**config.mk**
```make
export PLATFORM = ihp-sg13g2
export DESIGN_NAME = bcd_autoscale
export DESIGN_NICKNAME = d
export VERILOG_FILES = /design/src/rtl/bcd_autoscale.sv
export SDC_FILE = /design/constraint.sdc
export NUM_CORES = 1
export LEC_CHECK = 0
export BUFFER_PORTS_ARGS = -buffer_cell sg13g2_buf_2
export CAP_MARGIN = 10
export CORE_MARGIN = 20
export CORE_UTILIZATION = 50
export CTS_BUF_LIST = sg13g2_buf_4 sg13g2_buf_8
export CTS_CLUSTER_SIZE = 6
export DETAILED_ROUTE_END_ITERATION = 16
export PLACE_DENSITY = 0.77
export SYNTH_ARGS = -nofsm -noshare
export SYNTH_HDL_FRONTEND = slang
export SYNTH_SLANG_ARGS = --single-unit
```
**constraint.sdc**
```tcl
create_clock -name clk_i -period 1.11 [get_ports clk_i]
set_input_delay 0.222 -clock clk_i [delete_from_list [all_inputs] [get_ports clk_i]]
set_output_delay 0.222 -clock clk_i [all_outputs]
set_load 0.03 [all_outputs]
```
**src/rtl/bcd_autoscale.sv**
```systemverilog
// Binary-to-BCD converter (double-dabble, one bit per clock) that auto-scales the result to 4 digits plus a decimal exponent.
// Latency: done_o is high N+s+1 edges after the start edge, where s = leading-zero digits capped at DIGITS-4.
// Backpressure: none; start_i is accepted only while ready_o=1, and a start at any other time is dropped.
module bcd_autoscale #(
    parameter int N      = 32,
    parameter int DIGITS = 10,
    parameter int EW     = $clog2(DIGITS-3)
) (
    input  logic          clk_i,
    input  logic          reset_i,
    input  logic          start_i,
    input  logic [N-1:0]  binary_i,
    output logic          ready_o,
    output logic          done_o,
    output logic [3:0]    bcd3_o,
    output logic [3:0]    bcd2_o,
    output logic [3:0]    bcd1_o,
    output logic [3:0]    bcd0_o,
    output logic [EW-1:0] exp_o
);

    localparam int BW = 4*DIGITS;
    localparam int CW = $clog2(N+1);
    // s stops at this value; it is also the exponent when s is zero
    localparam logic [EW-1:0] SMAX = EW'(DIGITS-4);
    localparam logic [CW-1:0] LAST = CW'(N-1);

    typedef enum logic [1:0] {IDLE, CONVERT, SCALE, DONE} state_t;

    state_t        state;
    logic [N-1:0]  bin;
    logic [BW-1:0] bcd;
    logic [BW-1:0] bcd_adj;
    logic [CW-1:0] cnt;
    logic [EW-1:0] s;

    // Double-dabble correction: add 3 to every digit of 5 or more before the shift
    always_comb begin
        bcd_adj = bcd;
        for (int i = 0; i < DIGITS; i++) begin
            if (bcd[4*i +: 4] >= 4'd5)
                bcd_adj[4*i +: 4] = bcd[4*i +: 4] + 4'd3;
        end
    end

    // Control FSM: convert, then normalise the digits, with registered handshake and result outputs
    always_ff @(posedge clk_i) begin
        if (!reset_i) begin
            state   <= IDLE;
            ready_o <= 1'b1;
            done_o  <= 1'b0;
            bin     <= '0;
            bcd     <= '0;
            cnt     <= '0;
            s       <= '0;
            bcd3_o  <= '0;
            bcd2_o  <= '0;
            bcd1_o  <= '0;
            bcd0_o  <= '0;
            exp_o   <= '0;
        end else begin
            case (state)
                IDLE: begin
                    if (start_i) begin
                        bin     <= binary_i;
                        bcd     <= '0;
                        cnt     <= '0;
                        s       <= '0;
                        ready_o <= 1'b0;
                        state   <= CONVERT;
                    end
                end
                CONVERT: begin
                    // The binary MSB enters the BCD LSB
                    bcd <= {bcd_adj[BW-2:0], bin[N-1]};
                    bin <= {bin[N-2:0], 1'b0};
                    cnt <= cnt + CW'(1);
                    if (cnt == LAST)
                        state <= SCALE;
                end
                SCALE: begin
                    // Stop on a nonzero top digit, or at the cap so that small values keep their leading zeros
                    if (bcd[BW-1 -: 4] != 4'd0 || s == SMAX) begin
                        bcd3_o <= bcd[BW-1  -: 4];
                        bcd2_o <= bcd[BW-5  -: 4];
                        bcd1_o <= bcd[BW-9  -: 4];
                        bcd0_o <= bcd[BW-13 -: 4];
                        exp_o  <= SMAX - s;
                        done_o <= 1'b1;
                        state  <= DONE;
                    end else begin
                        bcd <= {bcd[BW-5:0], 4'd0};
                        s   <= s + EW'(1);
                    end
                end
                DONE: begin
                    done_o  <= 1'b0;
                    ready_o <= 1'b1;
                    state   <= IDLE;
                end
                default: begin
                    state   <= IDLE;
                    ready_o <= 1'b1;
                    done_o  <= 1'b0;
                end
            endcase
        end
    end

endmodule

```
==> metrics.yaml, run 1 <==
status: "complete, but fails checks"
violations: "fanout limit, setup timing"
crit_chain: "nand3b_1 > nand3_1 > buf_8 > nand2_2 > buf_8 > a221oi_1"
power_frac_seq: 0.644
postLayoutCellArea_um2: 13700
rsz0062_at_grt: "yes"
crit_path_max_fanout: 8
slowest_delay_ns: 0.20
ioPinCount: 56
drtPass1Iterations: 4
multi_input_area_um2: 5100
die_y_um: 190
drv_cap: 0
synth-seq-cells: 104
ir_drop_mv: 7.13
synth_cells: 715
htree_levels: 4
fin_cells: 938
cp.required_ns: 1.19
num_rows: 38
wl_per_cell_um: 22.7
synth.distinct_cells: 32
grt_max_degree: 17
antennaDiodeCount: 0
p_sw_w: 0.00154
num_vias: 5500
via_per_inst: 5.86
reg2reg_depth: 6
avgSynthCellArea_um2: 15.6
placed_area_um2: 12700
yosysWarnings: 1
start_util: 0.521
fillerInstances: 1073
worstMarginPinSlew_ns: 0.216
antenna_found_initial: 0
worst_path_most_repeated_cell: "buf_8"
final_layout_size_suffix_gt1_frac: 0.170
cts.sinks: 104
seq_area_frac_synth: 0.456
slew_viol_final: 0
hp-start: "binary_i[0]"
drt-initial-drc-count: 357
io_buffers: 55
nWellTaps: 0
grt_pass1_wl_um: 34000
cts_tree: "done"
hold_path.class: "primary input to register"
dp_hpwl_um: 15800
pre_cts_slack_ns: -0.0679
slowest_stage: "dfrbpq_1"
relSlewSlack: 0.914
hold_end: "bin[0]"
drc: 0
core_um2: 21400
fin_crit_ns: 1.17
die_w_um: 190
power_per_cell_area_nw_per_um2: 617
fin_nets: 967
root_buffer: "buf_8"
skew_ns: 0.00333
grt_pass1_vias: 5513
fin_util: 0.639
drv_fanout: 1
cp.arrival_ns: 1.25
mostFrequentLayoutCell: "nor2_1"
fin_crit_sh: 1.05
holdWs_ns: 0.250
clk_pin_slew_worst_paths_ns: 0.03
clock_path_buffers: 2
regArea_um2: 5100
place_congestion: 0.515
p_int_w: 0.00691
grt_usage: 0.0789
clk_latency_ns: 0.23
hold_depth: 5
fin_ws_ns: -0.0592
pwr-share-clk: 0.246
drt.antenna.violating_nets: 0
dieArea_um2: 35900
power.leakage_nw: 569
timing.rr.start: "s[2]"
max_freq_ghz: 0.855
p_comb_frac: 0.111
regToRegSetupSlack_ns: -0.06
hold_viol: 0
worst_r2r_endpoint: "bcd[38]"
cp-end-kind: "register"
gr-total-overflow: 0
sw_frac_of_total: 0.182
wirelength_um: 21300
final-setup-viol-count: 26
cts_hold_buf: 0
syn_area_um2: 11200
dp_cells: 900
cts_buffers: 17
crit_type: "register to register"
cp-start-kind: "register"
syn_to_final_growth_pct: 22.7
layout_common_cells: "112 x nor2_1, 104 x tiehi, 100 x dfrbpq_1"
-- worst max-delay path by stage --
| stage | from | cells after the start | end |
|---|---|---|---|
| 2_1_floorplan | bcd[36] | 7 | bcd[16] |
| 3_3_place_gp | state[1] | 5 | bcd[38] |
| 3_5_place_dp | state[1] | 5 | bcd[38] |
| 4_1_cts | bcd[39] | 5 | bcd[38] |
| 5_1_grt | bcd[36] | 6 | bcd[23] |
| 6_report | s[2] | 6 | bcd[38] |
-- cell families after synthesis --
family | Yosys count | synth area share
flops | 104 | 0.456
mux | 43 | 0.0698
simple gates | 297 | 0.226
buf+inv | 114 | 0.0921
compound gates | 149 | 0.147
other cells | 1 | 0.000650
xor+xnor | 7 | 0.00909
-- registers in the layout, summed over array words and instances (netlist names) --
signal,cells
exp_o,3
bcd2_o,4
bin,32
state,2
bcd,40
cnt,6
s,3
bcd0_o,4
done_o,1
bcd3_o,4
bcd1_o,4
ready_o,1
-- through the flow --
stage	power (W)	setup TNS [ns]
after detailed placement	0.00636	-0.606
after global routing	0.00873	-5.61
after CTS	0.00845	-0.391
final	0.00845	-0.528
after floorplan	0.00607	0
after global placement	0.00632	-0.0621
-- power groups by stage --
stage	registers [W]	clock network [W]	logic (W)
after floorplan	0.00540	0	0.000668
after global placement	0.00548	0	0.000842
after detailed placement	0.00549	0	0.000872
after CTS	0.00544	0.00212	0.000895
after global routing	0.00546	0.00224	0.00103
final	0.00544	0.00208	0.000935
-- Yosys cell counts --
master / n / area, um2
buf_8: 6 / 142
nor2b_1: 11 / 99.8
nor2_2: 2 / 21.8
a21oi_1: 43 / 390
nor2b_2: 1 / 12.7
and2_1: 10 / 90.7
inv_1: 23 / 125
buf_1: 55 / 399
or2_1: 12 / 109
nor3_1: 41 / 372
nor4_2: 1 / 21.8
buf_4: 10 / 145
xor2_1: 1 / 14.5
o21ai_1: 32 / 290
nand2_2: 1 / 10.9
nand3b_1: 3 / 38.1
tiehi: 1 / 7.26
dfrbpq_1: 104 / 5090
nor2_1: 112 / 813
buf_2: 19 / 172
nor4_1: 3 / 32.7
or3_1: 1 / 12.7
nand3_1: 14 / 127
mux2_1: 43 / 780
nand4_1: 2 / 21.8
a22oi_1: 31 / 336
nand2b_1: 32 / 290
buf_16: 1 / 45.4
nand2_1: 37 / 269
xnor2_1: 6 / 87.1
and3_1: 14 / 178
a221oi_1: 43 / 624
-- layer usage --
metal / track usage / wire length [um] / up-vias
Metal4: 0 / 1020 / 3
Metal2: 0.208 / 11600 / 2425
Metal3: 0.118 / 8660 / 181
Metal5: 0 / 19 / -
Metal1: - / - / 2891
-- critical path, delay by kind of cell (launching register included) --
family,cells,cell delay [ns]
buf+inv,2,0.25
compound gates,1,0.18
simple gates,3,0.39
flops,1,0.20
-- area by class of cell --
class / instances / share of cell area
clock buffer: 17 / 0.0292
clock inverter: 8 / 0.00318
inverter: 23 / 0.00913
multi-input combinational: 496 / 0.372
sequential: 104 / 0.372
tie: 104 / 0.0550
timing repair buffer: 186 / 0.159
-- repair_timing --
action,4_1_cts,5_1_grt
pin swaps,18,32
resized for setup,24,43
endpoints found under the setup margin,34,87
setup buffers,13,6
Power figures use the tool's default switching activity.
==> run 2: changes to the inputs <==
==> constraint.sdc (replaced) <==
create_clock -name clk_i -period 1 [get_ports clk_i]
set_input_delay 0.2 -clock clk_i [delete_from_list [all_inputs] [get_ports clk_i]]
set_output_delay 0.2 -clock clk_i [all_outputs]
set_load 0.03 [all_outputs]
==> run 2 against run 1 <==
  * The run still ends with fanout limit, setup timing unresolved
  * Design area rose by 6.4%
  * Critical path type unchanged
  * Worst hold slack got worse by 0.081 ns
  * Via count rose by 6.5%
  * Largest power group unchanged
  * First-iteration DRC count fell by 0.56%
  * Count of clock-buffer cells in the layout did not move
  * Largest cell class unchanged
  * Highest routed layer unchanged
  * Worst setup slack got worse by 0.072 ns
==> metrics.yaml, run 2 (synthesized netlist as in run 1, its figures left out) <==
drv_cap: 0
crit_chain: "nor4_2 > buf_2 > a21oi_2 > buf_8 > buf_16 > nand2b_1 > a21oi_1"
antennaDiodeCount: 0
top_regs: "bcd (40), bin (32), cnt (6)"
metal4_length_um: 1310
cts.sinks: 104
slowest_delay_ns: 0.21
hold_viol: 0
final_layout_size_suffix_gt1_frac: 0.230
fin_tns_setup_ns: -7.58
fillerInstances: 958
die_w_um: 190
nWellTaps: 0
grt_usage: 0.0850
worstMarginPinSlew_ns: 0.222
fin_nets: 980
top_register: "bcd"
grt_pass1_vias: 5671
start_util: 0.521
core_um2: 21400
drtPass1Iterations: 5
crit_type: "register to register"
power_per_cell_area_nw_per_um2: 660
grt_max_degree: 17
largest_reg_flops: 40
via_per_inst: 6.16
layout_common_cells: "104 x tiehi, 100 x dfrbpq_1, 99 x nor2_1"
wirelength_um: 23400
fin_ws_ns: -0.132
drc: 0
die_y_um: 190
fin_crit_sh: 1.13
num_vias: 5859
num_rows: 38
clk_latency_ns: 0.23
wl_per_cell_um: 24.6
ir_drop_mv: 13.5
cts_buffers: 17
place_congestion: 0.516
slew_viol_final: 0
root_buffer: "buf_8"
grt_pass1_wl_um: 36500
cp.arrival_ns: 1.24
cp.required_ns: 1.10
mostFrequentLayoutCell: "tiehi"
power.leakage_nw: 548
io_buffers: 55
cp-start-kind: "register"
clk_pin_slew_worst_paths_ns: 0.03
cts_tree: "done"
htree_levels: 4
metal3_length_um: 9150
skew_ns: 0.00472
dieArea_um2: 35900
dp_hpwl_um: 16600
cts_hold_buf: 0
drt.antenna.violating_nets: 0
max_freq_ghz: 0.884
clock_path_buffers: 2
syn_to_final_growth_pct: 30.5
status: "complete, but fails checks"
cp-end-kind: "register"
relSlewSlack: 0.911
wl_metal2_um: 12900
slowest_stage: "nor4_2"
ioPinCount: 56
pre_cts_slack_ns: -0.138
antenna_found_initial: 0
drv_fanout: 1
rsz0062_at_grt: "yes"
drt-initial-drc-count: 355
final-setup-viol-count: 95
gr-total-overflow: 0
crit_path_max_fanout: 7
hold_path.class: "primary input to register"
violations: "fanout limit, setup timing"
fin_crit_ns: 1.13
run 2: cell type report:
class,instances,area [um2],area share
tie cells,104,755,0.0518
inverters,23,125,0.00858
flip-flops and latches,104,5100,0.350
multi-input cells,496,5340,0.366
repair buffers,199,2820,0.193
clock inverters,8,43.5,0.00299
clock buffers,17,401,0.0275
run 2: critical path: cells and delay by family (launching register included):
kind                   cells  cell delay [ns]
and+or+nand+nor            2             0.30
DFF                        1             0.19
AOI/OAI and AO/OA          2             0.17
buffers and inverters      3             0.35
run 2: worst paths after layout:
kind                                from        to  slack (ns)  cells past startpoint
worst min-delay path             reset_i   ready_o        0.17                      2
worst max-delay path             bcd[38]  exp_o[2]       -0.13                      7
worst min register to register  exp_o[0]  exp_o[0]        0.30                      2
worst max register to register   bcd[38]  exp_o[2]       -0.13                      7
run 2: stage by stage:
step / instances / total power [W] / hold slack (ns) / area [um2] / utilization
detailed placement: 909 / 0.00711 / 0.283 / 12900 / 0.603
floorplan: 818 / 0.00673 / 0.267 / 11900 / -
finish: 951 / 0.00963 / 0.169 / 14600 / 0.680
global placement: 909 / 0.00705 / 0.286 / 12900 / 0.603
global route: 951 / 0.00991 / 0.161 / 14600 / 0.680
CTS: 948 / 0.00953 / 0.148 / 14200 / 0.663
run 2: repair_timing:
| action | CTS | global route |
|---|---|---|
| resized for setup | 85 | 47 |
| hold endpoints to repair | 0 | 0 |
| setup buffers | 15 | 3 |
| endpoints found under the setup margin | 98 | 99 |
| pin swaps | 48 | 21 |
run 2: layer usage:
layer   up-vias  global-route usage  part of all wire
Metal5        -                   0           0.00064
Metal3      256               0.121              0.39
Metal4        6            0.000744             0.056
Metal1     2922                   -                 -
Metal2     2675               0.231              0.55
run 2: report_power, final:
group / total (W) / switching, W / internal [W]
Clock: 0.00230 / 0.00103 / 0.00126
Sequential: 0.00605 / 0.000150 / 0.00590
Combinational: 0.00129 / 0.000607 / 0.000680
Total: 0.00963 / 0.00179 / 0.00784
